<file path="src/rtl/seg_serial_ctrl_pkg.sv">
// Shared definitions for the serial seven-segment display controller:
// glyph table, blank byte, FSM state type and the per-digit byte builder.
package seg_serial_ctrl_pkg;

  localparam logic [7:0] SEG_BLANK = 8'hFF;

  // Active-low {g,f,e,d,c,b,a} shapes for 0-9, A, b, C, d, E, F.
  localparam logic [6:0] SEG_GLYPH [16] = '{
    7'h40, 7'h79, 7'h24, 7'h30, 7'h19, 7'h12, 7'h02, 7'h78,
    7'h00, 7'h10, 7'h08, 7'h03, 7'h46, 7'h21, 7'h06, 7'h0E
  };

  typedef enum logic [2:0] {
    IDLE,
    SHIFT_LO,
    SHIFT_HI,
    LATCH,
    DONE
  } seg_state_e;

  // Blank wins over everything, including the decimal point.
  function automatic logic [7:0] seg_byte(input logic [6:0] glyph,
                                          input logic       pt,
                                          input logic       blank_digit);
    return blank_digit ? SEG_BLANK : {~pt, glyph};
  endfunction

endpackage

</file>
<file path="src/rtl/seg_serial_ctrl_hex_to_seg7.sv">
// Combinational hex nibble to active-low seven-segment pattern lookup.
module hex_to_seg7
  import seg_serial_ctrl_pkg::*;
(
  input  logic [3:0] i_hex,
  output logic [6:0] o_seg
);

  always_comb begin
    o_seg = SEG_GLYPH[i_hex];
  end

endmodule

</file>
<file path="src/rtl/seg_serial_ctrl.sv">
// Shifts encoded digit bytes into a cascaded 74HC595-style chain on a divided
// serial clock, then strobes the common output latch.
module seg_serial_ctrl
  import seg_serial_ctrl_pkg::*;
#(
  parameter int unsigned DIGITS = 8,
  parameter int unsigned DIV    = 2
) (
  input  logic                  clk,
  input  logic                  rst_n,
  input  logic                  start,
  input  logic [4*DIGITS-1:0]   hex,
  input  logic [DIGITS-1:0]     point,
  input  logic [DIGITS-1:0]     blank,
  output logic                  busy,
  output logic                  done,
  output logic                  seg_clk,
  output logic                  seg_dat,
  output logic                  seg_clrn,
  output logic                  seg_latch
);

  localparam int unsigned NBITS = 8 * DIGITS;
  localparam int unsigned CW    = $clog2(NBITS + 1);
  localparam int unsigned DW    = (DIV > 1) ? $clog2(DIV) : 1;

  localparam logic [CW-1:0] LAST_BIT = CW'(NBITS - 1);
  localparam logic [DW-1:0] DIV_LAST = DW'(DIV - 1);

  seg_state_e       r_state;
  logic [NBITS-1:0] r_sr;
  logic [CW-1:0]    r_bit;
  logic [DW-1:0]    r_div;
  logic             r_busy;
  logic             r_done;
  logic             r_clk;
  logic             r_dat;
  logic             r_clrn;
  logic             r_latch;

  logic [NBITS-1:0] w_load;
  logic             w_div_end;

  // Digit DIGITS-1 occupies the top byte so it leaves the register first.
  for (genvar gi = 0; gi < DIGITS; gi++) begin : g_digit
    logic [6:0] w_glyph;

    hex_to_seg7 u_glyph (
      .i_hex (hex[4*gi +: 4]),
      .o_seg (w_glyph)
    );

    assign w_load[8*gi +: 8] = seg_byte(w_glyph, point[gi], blank[gi]);
  end

  assign w_div_end = (r_div == DIV_LAST);

  always_ff @(posedge clk or negedge rst_n) begin
    if (!rst_n) begin
      r_state <= IDLE;
      r_sr    <= '0;
      r_bit   <= '0;
      r_div   <= '0;
      r_busy  <= 1'b0;
      r_done  <= 1'b0;
      r_clk   <= 1'b0;
      r_dat   <= 1'b0;
      r_clrn  <= 1'b0;
      r_latch <= 1'b0;
    end else begin
      r_clrn <= 1'b1;
      case (r_state)
        IDLE: begin
          if (start) begin
            r_sr    <= w_load;
            r_bit   <= '0;
            r_div   <= '0;
            r_busy  <= 1'b1;
            r_clk   <= 1'b0;
            r_dat   <= w_load[NBITS-1];
            r_state <= SHIFT_LO;
          end
        end

        SHIFT_LO: begin
          if (w_div_end) begin
            r_div   <= '0;
            r_clk   <= 1'b1;
            r_state <= SHIFT_HI;
          end else begin
            r_div <= r_div + 1'b1;
          end
        end

        SHIFT_HI: begin
          if (w_div_end) begin
            r_div <= '0;
            r_clk <= 1'b0;
            r_sr  <= r_sr << 1;
            r_bit <= r_bit + 1'b1;
            // Data for the next bit is presented together with the falling
            // serial clock, giving DIV cycles of setup before the next rise.
            if (r_bit == LAST_BIT) begin
              r_dat   <= 1'b0;
              r_latch <= 1'b1;
              r_state <= LATCH;
            end else begin
              r_dat   <= r_sr[NBITS-2];
              r_state <= SHIFT_LO;
            end
          end else begin
            r_div <= r_div + 1'b1;
          end
        end

        LATCH: begin
          if (w_div_end) begin
            r_div   <= '0;
            r_latch <= 1'b0;
            r_busy  <= 1'b0;
            r_done  <= 1'b1;
            r_state <= DONE;
          end else begin
            r_div <= r_div + 1'b1;
          end
        end

        DONE: begin
          r_done  <= 1'b0;
          r_state <= IDLE;
        end

        default: begin
          r_state <= IDLE;
        end
      endcase
    end
  end

  assign busy      = r_busy;
  assign done      = r_done;
  assign seg_clk   = r_clk;
  assign seg_dat   = r_dat;
  assign seg_clrn  = r_clrn;
  assign seg_latch = r_latch;

endmodule

</file>
<file path="config.mk">
export PLATFORM = ihp-sg13g2
export DESIGN_NAME = seg_serial_ctrl
export DESIGN_NICKNAME = d
export VERILOG_FILES = /design/src/rtl/seg_serial_ctrl_pkg.sv /design/src/rtl/seg_serial_ctrl_hex_to_seg7.sv /design/src/rtl/seg_serial_ctrl.sv
export SDC_FILE = /design/constraint.sdc
export NUM_CORES = 1
export LEC_CHECK = 0
export BUFFER_PORTS_ARGS = -buffer_cell sg13g2_buf_2
export CAP_MARGIN = 10
export CORE_MARGIN = 24
export CORE_UTILIZATION = 40
export DETAILED_ROUTE_END_ITERATION = 12
export PLACE_DENSITY = 0.6
export SLEW_MARGIN = 10
export SYNTH_ARGS = -nofsm -noshare
export SYNTH_HDL_FRONTEND = slang
export SYNTH_SLANG_ARGS = --single-unit
</file>
<file path="constraint.sdc">
create_clock -name clk -period 1.4 [get_ports clk]
set_clock_uncertainty 0.1 [all_clocks]
set_input_delay 0.14 -clock clk [delete_from_list [all_inputs] [get_ports clk]]
set_output_delay 0.14 -clock clk [all_outputs]
set_load 0.005 [all_outputs]
</file>
Yosys cells after proc, flatten, opt, wreduce, memory -nomap -nowiden
Memory sizes are Yosys's and may differ from the RTL's. Index checks and enable logic that the tools add are counted.

Muxes and demuxes: 52. Bitwise operators: 16. Equal/unequal tests: 10. Add/subtract/negate cells: 2. Reductions and logical operators: 15. Magnitude comparators: 8.

Operators with widths (count): two-way mux 63 bit (2); two-way mux 7 bit (18); one-hot mux 63 bit (2 select lines) (1); two-way mux 8 bit (8); >= comparator 5 bit (second input constant) (8); NOT 4 -> 5 bit (8); one-hot mux 7 bit (2 select lines) (1); two-way mux 3 bit (4); one-hot mux 3 bit (4 select lines) (1); AND reduction 4 bit (3); two-way mux 1 bit (10); != test 2 bit (second input constant) (5); one-hot mux 1 bit (2 select lines) (5); nonzero test 2 bit (5); NOT 1 bit (8); adder 7 x 1 -> 7 bit (second input constant) (1); == test 7 x 6 -> 1 bit (second input constant) (1); == test 3 x 2 -> 1 bit (second input constant) (2); AND reduction 3 bit (2); AND reduction 2 bit (2); == test 3 x 1 -> 1 bit (second input constant) (1); == test 3 bit (second input constant) (1); zero test 3 bit (1); one-hot mux 1 bit (3 select lines) (1); 4 further kinds (4).

Memory bits (read-only): 896. Register bits: 80. Input bits: 51. Memories kept: 8.

Memories: (no name shown) (words 16, width 7, read ports 1, clocked after Yosys merged registers in 0, wr ports 0, line seg_serial_ctrl_hex_to_seg7.sv:10) `o_seg = SEG_GLYPH[i_hex];`; (no name shown) (words 16, width 7, read ports 1, clocked after Yosys merged registers in 0, wr ports 0, line seg_serial_ctrl_hex_to_seg7.sv:10); (no name shown) (words 16, width 7, read ports 1, clocked after Yosys merged registers in 0, wr ports 0, line seg_serial_ctrl_hex_to_seg7.sv:10); (no name shown) (words 16, width 7, read ports 1, clocked after Yosys merged registers in 0, wr ports 0, line seg_serial_ctrl_hex_to_seg7.sv:10); (no name shown) (words 16, width 7, read ports 1, clocked after Yosys merged registers in 0, wr ports 0, line seg_serial_ctrl_hex_to_seg7.sv:10); (no name shown) (words 16, width 7, read ports 1, clocked after Yosys merged registers in 0, wr ports 0, line seg_serial_ctrl_hex_to_seg7.sv:10); 2 more memories.

Longest topological paths before layout
Gate-level depths: netlist (run 1).

Depth after elaboration: 7. Gate-level depth with buffers: 9. Gate-level depth less buffers: 4.

Hierarchy
A second synthesis (run 1) with hierarchy kept.

Cell total of the unflattened synthesis: 786. Area, all modules: 10774.6 um^2.

By module, submodules not included: seg_serial_ctrl (times used 1, area each 7854.2 um^2, cells each 508, seq. area each 3919.1 um^2); hex_to_seg7 (g_digit[5].u_glyph ...) (times used 3, area each 357.4 um^2, cells each 34, seq. area each 0.0 um^2); hex_to_seg7 (g_digit[0].u_glyph ...) (times used 3, area each 348.2 um^2, cells each 34, seq. area each 0.0 um^2); hex_to_seg7 (g_digit[1].u_glyph) (times used 1, area each 415.4 um^2, cells each 37, seq. area each 0.0 um^2); hex_to_seg7 (g_digit[4].u_glyph) (times used 1, area each 388.2 um^2, cells each 37, seq. area each 0.0 um^2).

Least setup slack after synthesis (run 1)
Ideal clock, no wire load.

Kind: reg2reg. Start: register r_state[2]. End: register r_dat, in the netlist seg_dat. Required time: 1172 ps. Setup time: 128 ps. Period minus slack after synthesis: 1064 ps. Cell stages (with the launch flop): 8. Slack: 336 ps. Data arrival time: 836 ps. Cell sequence: dfrbpq_1 buf_16 nand2b_2 buf_8 nor2_2 buf_8 nand3b_1 a22oi_1.

Longest elaborated chain between the ends: 3. Elaborated cells on any way between the ends: 7. Those cells by class: eq/ne (3); mux (1); reduce/logical (3).

Ends and longest elaborated chain: start: declaration (line seg_serial_ctrl.sv:30) `seg_state_e r_state;`; start signal: assignment (line seg_serial_ctrl.sv:60) `r_state <= IDLE;`; start signal: assignment (line seg_serial_ctrl.sv:81) `r_state <= SHIFT_LO;`; start signal: assignment (line seg_serial_ctrl.sv:89) `r_state <= SHIFT_HI;`; == test 3 x 2 -> 1 bit or zero test 3 bit (tied branches) (line seg_serial_ctrl.sv:72) `case (r_state)`; != test 2 bit (no source line) or nonzero test 2 bit (tied branches); AND reduction 3 bit (no source line); end signal: assignment (line seg_serial_ctrl.sv:80) `r_dat <= w_load[NBITS-1];`; end signal: assignment (line seg_serial_ctrl.sv:108) `r_dat <= r_sr[NBITS-2];`; end: declaration (line seg_serial_ctrl.sv:37) `logic r_dat;`.

Several ways; a longest one is shown, not always the timed one. A chain may end at the register's enable or synchronous reset.

Worst setup path after layout (run 1)
Start: register r_state[1]. End: register r_sr[1].

Longest elaborated chain between the ends: 3. Elaborated cells on any way between the ends: 7. Those cells by class: eq/ne (3); mux (1); reduce/logical (3).

Ends and longest elaborated chain: == test 3 x 2 -> 1 bit or zero test 3 bit (tied branches) (line seg_serial_ctrl.sv:72); != test 2 bit (no source line) or nonzero test 2 bit (tied branches); AND reduction 3 bit (no source line); end signal: assignment (line seg_serial_ctrl.sv:75) `r_sr <= w_load;`; end signal: assignment (line seg_serial_ctrl.sv:99) `r_sr <= r_sr << 1;`; end: declaration (line seg_serial_ctrl.sv:31) `logic [NBITS-1:0] r_sr;`.

Several ways; a longest one is shown, not always the timed one.

==> results of run 1 <==
## layer usage
layer / part of all wire (%) / track usage (%) / routed length [microns] / vias to the layer above
Metal3: 43 / 10.6 / 9970 / 180
Metal4: 3.9 / 0.00982 / 906 / 2
Metal5: 0.0043 / 0 / 1 / -
Metal2: 53 / 17.9 / 12200 / 2695
Metal1: - / - / - / 2869
## tightest hold or removal path, cell delays in order
cell	delay, ns
buf_2	0.06
a22oi_1	0.06
a21oi_1	0.05
o21ai_1	0.06
## worst paths after layout
path | end | slack, ns | cells after the start
worst min register to register | r_sr[13] | 0.18 | 2
worst max register to register | r_sr[1] | 0.13 | 5
max in group asynchronous | r_sr[21] | 0.38 | 4
worst max-delay path | r_sr[1] | 0.13 | 5
worst min-delay path | r_sr[7] | 0.02 | 4
min in group asynchronous | r_sr[7] | 0.39 | 2
## state kept, by name (all words and copies together), names as in the netlist
name / cells
r_sr: 63
seg_clrn: 1
seg_latch: 1
done: 1
seg_dat: 1
seg_clk: 1
busy: 1
r_state: 3
r_bit: 7
r_div: 1
## Yosys cell counts, types with 4 or more instances
cell      count  area, sq um
o21ai_1      96          871
dfrbpq_1     80         3920
nand2_1      78          566
a21oi_1      64          581
a221oi_1     56          813
nand2b_1     55          499
inv_1        43          234
nor2_1       37          269
a21o_1       32          406
buf_2        28          254
nor2b_1      26          236
buf_1        23          167
a22oi_1      18          195
and2_1       18          163
buf_8        15          354
mux2_1       12          218
nand3_1      10         90.7
buf_4         8          116
nor3_1        8         72.6
xor2_1        5         72.6
or3_1         4         50.8
## kinds of logic after synthesis
family                    Yosys count
muxes                              12
DFF                                80
AOI/OAI and AO/OA                 266
other                               1
and+or+nand+nor                   256
buffers and inverters             121
xor gates and xnor gates            8
## power groups by stage
stage / Clock (mW) / Combinational, mW / Sequential [mW]
after CTS: 2.48 / 0.364 / 3.07
after detailed placement: 0 / 0.358 / 3.10
final: 2.45 / 0.369 / 3.07
after floorplan: 0 / 0.223 / 3.10
after global placement: 0 / 0.346 / 3.10
after global routing: 2.59 / 0.405 / 3.07
## timing repair
item,CTS,global route
hold endpoints to repair,2,0
hold buffers,2,0
setup buffers,0,0
## layout make-up
| class | instances | area, sq um |
|---|---|---|
| Clock buffer | 17 | 749 |
| Inverter | 45 | 249 |
| Multi-Input combinational cell | 542 | 5400 |
| Fill cell | 1584 | 14100 |
| Timing Repair Buffer | 159 | 1370 |
| Sequential cell | 80 | 3920 |
| Tie cell | 1 | 7.26 |
==> results.yml, run 1 <==
cells_and_area:
  antenna_cells: 0
  mostFrequentLayoutCells: "o21ai_1 (96), dfrbpq_1 (80), buf_1 (80)"
  stdcell_area_sq_um: 11700
  final_nets: 897
  area_growth_pct: 10.7
  fin_util_pct: 45.4
  instances_no_fill: 844
  mostFrequentLayoutCell: "o21ai_1"
  drive_gt1_share_pct: 12.3
synth:
  synth_compound_area_share_pct: 27.1
  synth_flop_cell: "dfrbpq_1"
  yosys.area_share.xor_xnor_pct: 1.10
  syn-instance-count: 744
  ys_warn_count: 1
  ys_ff_latch: 80
  synth.cell_area_sq_um: 10600
  synthMuxAreaShare_pct: 2.06
  ys_seq_area_share_pct: 37.1
  ys_types: 36
  synth_comb_area_leader: "compound AO/OA/AOI/OAI gates"
  yosys.area_share.simple_pct: 20.8
  syn_area_per_cell_sq_um: 14.2
  syn_nets: 795
timing:
  period_share_pct: 90.9
  hold_ws_ns: 0.0212
  slew_violations: 0
  max_slew_margin_pct: 88.2
  clock.fmax_mhz: 786
  worst_slack_ns: 0.128
  drv_fanout: 1
  rsz0062_at_grt: "false"
  tightest_slew_ns: 0.295
  finalSetupViolations: 0
  final.min_clock_period_ns: 1.27
  final-hold-violation-count: 0
  setup_tns_ns: 0
worst_setup_path:
  critical_path.startpoint: "r_state[1]"
  cp.buffers_inverters: 1
  worstPathCellList: "nand2b_2 > buf_4 > o21ai_1 > a221oi_1 > o21ai_1"
  crit_path_top_delay_cell: "dfrbpq_1"
  crit_required_ns: 1.46
  crit_arrival_ns: 1.33
  critPathMaxStageDelay_ns: 0.26
  crit_fanout: 8
  crit_path_end_kind: "register"
  cp-start-kind: "register"
  crit_path_frequent_cell: "o21ai_1"
  cpLargestDelayFamily: "compound AO/OA/AOI/OAI gates"
  critPathKind: "register to register"
  r2r-start: "r_state[1]"
power_and_ir_drop:
  intPower_mw: 4.93
  p_per_area_nw_per_um2: 504
  power_mw: 5.90
  p_sw_share_pct: 16.4
  combPwrFrac_pct: 6.3
  seqPwrFrac_pct: 52.1
  p_leak_nw: 939
  pwr-share-clk_pct: 41.6
  p_sw_mw: 0.969
  max-vdd-ir-drop_v: 0.0148
cts:
  path_clk_slew_ns: 0.03
  htree_levels: 4
  clock_path_buffers: 2
  cts_resized: 0
  numCtsBuffers: 17
  clock_sinks: 80
  cts_root_buf: "buf_8"
  clk_latency_ns: 0.29
  cts_tree: "done"
detailed_routing:
  routed_wl_microns: 23100
  ant_nets: 0
  via_per_inst: 6.81
  drt-pass1-iter-count: 5
  drc: 0
  wl_per_cell_microns: 27.3
  vias: 5746
  initialDrtViolationCount: 423
worst_hold_path:
  min-delay-start: "point[0]"
  hold_class: "primary input to register"
floorplanning:
  initial_utilization_pct: 41.0
  tap_cells: 0
  rows: 42
  dieArea_sq_um: 44300
  ios: 57
  die_h_microns: 210
  coreArea_sq_um: 25800
  die_w_microns: 210
placed_design:
  post-place-ws_ns: 0.153
  placed_area_sq_um: 10900
  dp_cells: 825
  hpwl_microns: 18100
  port_buffers: 56
  routabilityCongestion: 0.510
job:
  drv_cap: 0
run_status:
  violations: "max-fanout violations"
  outcome: "finished with violations"
global_routing:
  antenna_found_initial: 0
  grt_max_degree: 17
  grt_pass1_vias: 5639
  grt_pass1_wl_microns: 36900
  track_usage_pct: 6.95
  gr-total-overflow: 0
Note: power is estimated with default switching activity, not from simulation.
==> run 2, diff against run 1 <==
--- a/config.mk
+++ b/config.mk
@@ -5,8 +5,10 @@
 export SDC_FILE = /design/constraint.sdc
 export NUM_CORES = 1
 export LEC_CHECK = 0
+export ABC_AREA = 1
 export BUFFER_PORTS_ARGS = -buffer_cell sg13g2_buf_2
 export CAP_MARGIN = 10
+export CORE_ASPECT_RATIO = 0.75
 export CORE_MARGIN = 24
 export CORE_UTILIZATION = 40
 export DETAILED_ROUTE_END_ITERATION = 12
==> run 2 against run 1 <==
The flow finishes with violations (negative hold slack, max-fanout violations). Sequential power grew 61%. Fmax is 3.5% lower. Non-clock buffer count shrank 30. Register-to-register slack worse by 0.05 ns. Critical path type unchanged. Highest routed layer is now Metal4.
==> results.yml, run 2 <==
run_status:
  outcome: "finished with violations"
  violations: "negative hold slack, max-fanout violations"
synth:
  ys_ff_latch: 80
  synth.cells.most_frequent: "nand2_1 (202), inv_1 (109), dfrbpq_1 (80)"
  synth.most_common_cell: "nand2_1"
  synth_top_cell_area_share_pct: 40.0
  synth_flop_cell: "dfrbpq_1"
  ys_types: 28
  synth.cell_area_sq_um: 9810
  synthTopCellsByArea: "dfrbpq_1 (40%), nand2_1 (15%), a21oi_1 (6.7%)"
  syn_area_per_cell_sq_um: 12.4
  synth_top_area_cell: "dfrbpq_1"
  ys_seq_area_share_pct: 40.0
  syn_nets: 843
  ys_warn_count: 1
  syn-instance-count: 792
cells_and_area:
  fin_util_pct: 46.5
  mostFrequentLayoutCell: "nand2_1"
  instances_no_fill: 894
  mostFrequentLayoutCells: "nand2_1 (202), inv_1 (109), dfrbpq_1 (80)"
  antenna_cells: 0
  regMostFlops: "r_sr"
  largest_reg_flops: 63
  largestRegisters: "r_sr x63, r_bit x7, r_state x3"
  area_growth_pct: 13.3
  nFillCells: 1524
  drive_gt1_share_pct: 11.6
  final_nets: 947
timing:
  hold_ws_ns: -0.00305
  worst_slack_ns: 0.0812
  max_slew_margin_pct: 90.5
  tightest_slew_ns: 0.239
  slew_violations: 0
  drv_fanout: 1
  clock.fmax_mhz: 758
  final.min_clock_period_ns: 1.32
  finalSetupViolations: 0
  final-hold-violation-count: 1
  period_share_pct: 94.2
cts:
  clk_latency_ns: 0.29
  clock_sinks: 80
  path_clk_slew_ns: 0.03
  clock_path_buffers: 2
  htree_levels: 4
  cts_tree: "done"
  cts_root_buf: "buf_8"
  numCtsBuffers: 17
global_routing:
  track_usage_pct: 6.03
  grt_pass1_wl_microns: 30000
  gr-total-overflow: 0
  grt_max_degree: 17
  grt_pass1_vias: 5263
  antenna_found_initial: 0
floorplanning:
  ios: 57
  coreArea_sq_um: 23900
  tap_cells: 0
  rows: 35
  die_w_microns: 229
  die_h_microns: 184
  initial_utilization_pct: 41.1
  dieArea_sq_um: 42000
worst_hold_path:
  hold_class: "primary input to register"
placed_design:
  dp_cells: 868
  post-place-ws_ns: 0.0507
  hpwl_microns: 14500
  routabilityCongestion: 0.479
  port_buffers: 56
worst_setup_path:
  critPathKind: "register to register"
  crit_path_top_delay_cell: "dfrbpq_1"
  crit_fanout: 8
  endpoint: "r_sr[6]"
  crit_path_end_kind: "register"
  reg2regPathDepth: 8
  crit_required_ns: 1.46
  rr_endpoint: "r_sr[6]"
  r2r-start: "r_div"
  cp-start-kind: "register"
  crit_arrival_ns: 1.38
  rrSetupSlack_ns: 0.08
  worstPathCellList: "inv_1 > nand2_2 > nand3_1 > buf_4 > inv_8 > buf_1 > nand2_1 > o21ai_1"
  critical_path.startpoint: "r_div"
  critPathMaxStageDelay_ns: 0.22
detailed_routing:
  routed_wl_microns: 18500
  initialDrtViolationCount: 121
  wl_per_cell_microns: 20.7
  wl_metal4_microns: 293
  drc: 0
  via_per_inst: 5.67
  wl_metal2_microns: 9260
  metal3_length_microns: 9000
  vias: 5069
  drt-pass1-iter-count: 4
  ant_nets: 0
power_and_ir_drop:
  p_per_area_nw_per_um2: 989
  p_leak_nw: 843
  max-vdd-ir-drop_v: 0.00914
job:
  drv_cap: 0
==> run 2: changes by cell type after synthesis, moves of 23 or more <==
| cell | previous run | this run |
|---|---|---|
| a21o_1 | 32 | 2 |
| nand2b_1 | 55 | 24 |
| buf_2 | 28 | 4 |
| a221oi_1 | 56 | 0 |
| inv_1 | 43 | 109 |
| nor2_1 | 37 | 77 |
| nor2b_1 | 26 | 3 |
| nand2_1 | 78 | 202 |
| o21ai_1 | 96 | 51 |
| nand3_1 | 10 | 72 |
==> run 2: per-layer routing <==
metal,share of wire (%),global-route usage (%)
Metal2,50,13.6
Metal3,49,10.7
Metal4,1.6,0.0418
Metal5,0,0
==> run 2: repair_timing <==
| item | 4_1_cts | 5_1_grt |
|---|---|---|
| hold endpoints to repair | 6 | 0 |
| endpoints found under the setup margin | 0 | 38 |
| gates resized for setup | 0 | 13 |
| setup buffers | 0 | 3 |
| hold buffers | 6 | 0 |
==> run 2: worst min path at each step <==
stage / slack (ns) / end / depth (start not counted) / from
6_report: -0.003 / r_sr[7] / 4 / point[0]
5_1_grt: 0.02 / r_sr[7] / 4 / point[0]
4_1_cts: 0.0001 / r_sr[7] / 4 / point[0]
3_5_place_dp: 0.18 / r_sr[9] / 2 / r_sr[9]
3_3_place_gp: 0.18 / r_sr[60] / 2 / r_sr[60]
2_1_floorplan: 0.14 / busy / 0 / rst_n
==> run 2: kinds of logic after synthesis <==
group | count (synthesis) | share of synthesized area, %
AND/OR/NAND/NOR | 420 | 34.4
buffers and inverters | 155 | 12.7
AO/OA/AOI/OAI | 135 | 12.7
flip-flops | 80 | 40.0
XOR/XNOR | 1 | 0.148
other | 1 | 0.0740
==> run 2: per-stage QoR <==
step | instance area [sq um] | total power, mW | hold WS, ns | TNS (ns)
6_report | 11100 | 11.0 | -0.00305 | 0
5_1_grt | 11100 | 11.7 | 0.0240 | -0.0207
4_1_cts | 11000 | 11.0 | 0.000129 | 0
3_5_place_dp | 10200 | 8.48 | 0.184 | 0
3_3_place_gp | 10200 | 8.46 | 0.182 | 0
2_1_floorplan | 9810 | 7.96 | 0.137 | 0
==> run 2: power breakdown <==
| group | switching, mW | total [mW] | internal (mW) |
|---|---|---|---|
| combinational | 2.16 | 3.61 | 1.45 |
| clock | 0.730 | 2.44 | 1.71 |
| sequential | 0.280 | 4.93 | 4.65 |
| total | 3.17 | 11.0 | 7.81 |
==> run 2: cell type report <==
cell class                 count  area [sq um]  area share (%)
timing repair buffer         129          1170            10.6
clock buffer                  17           749            6.75
tie                            1          7.26          0.0653
multi-input combinational    556          4640            41.8
inverter                     111           619            5.57
sequential                    80          3920            35.3
==> run 2: critical path, delay by kind of cell (launching register included) <==
family / cells / cell delay, ns
flip-flops: 1 / 0.22
buffers and inverters: 4 / 0.47
AND/OR/NAND/NOR: 3 / 0.31
AO/OA/AOI/OAI: 1 / 0.08
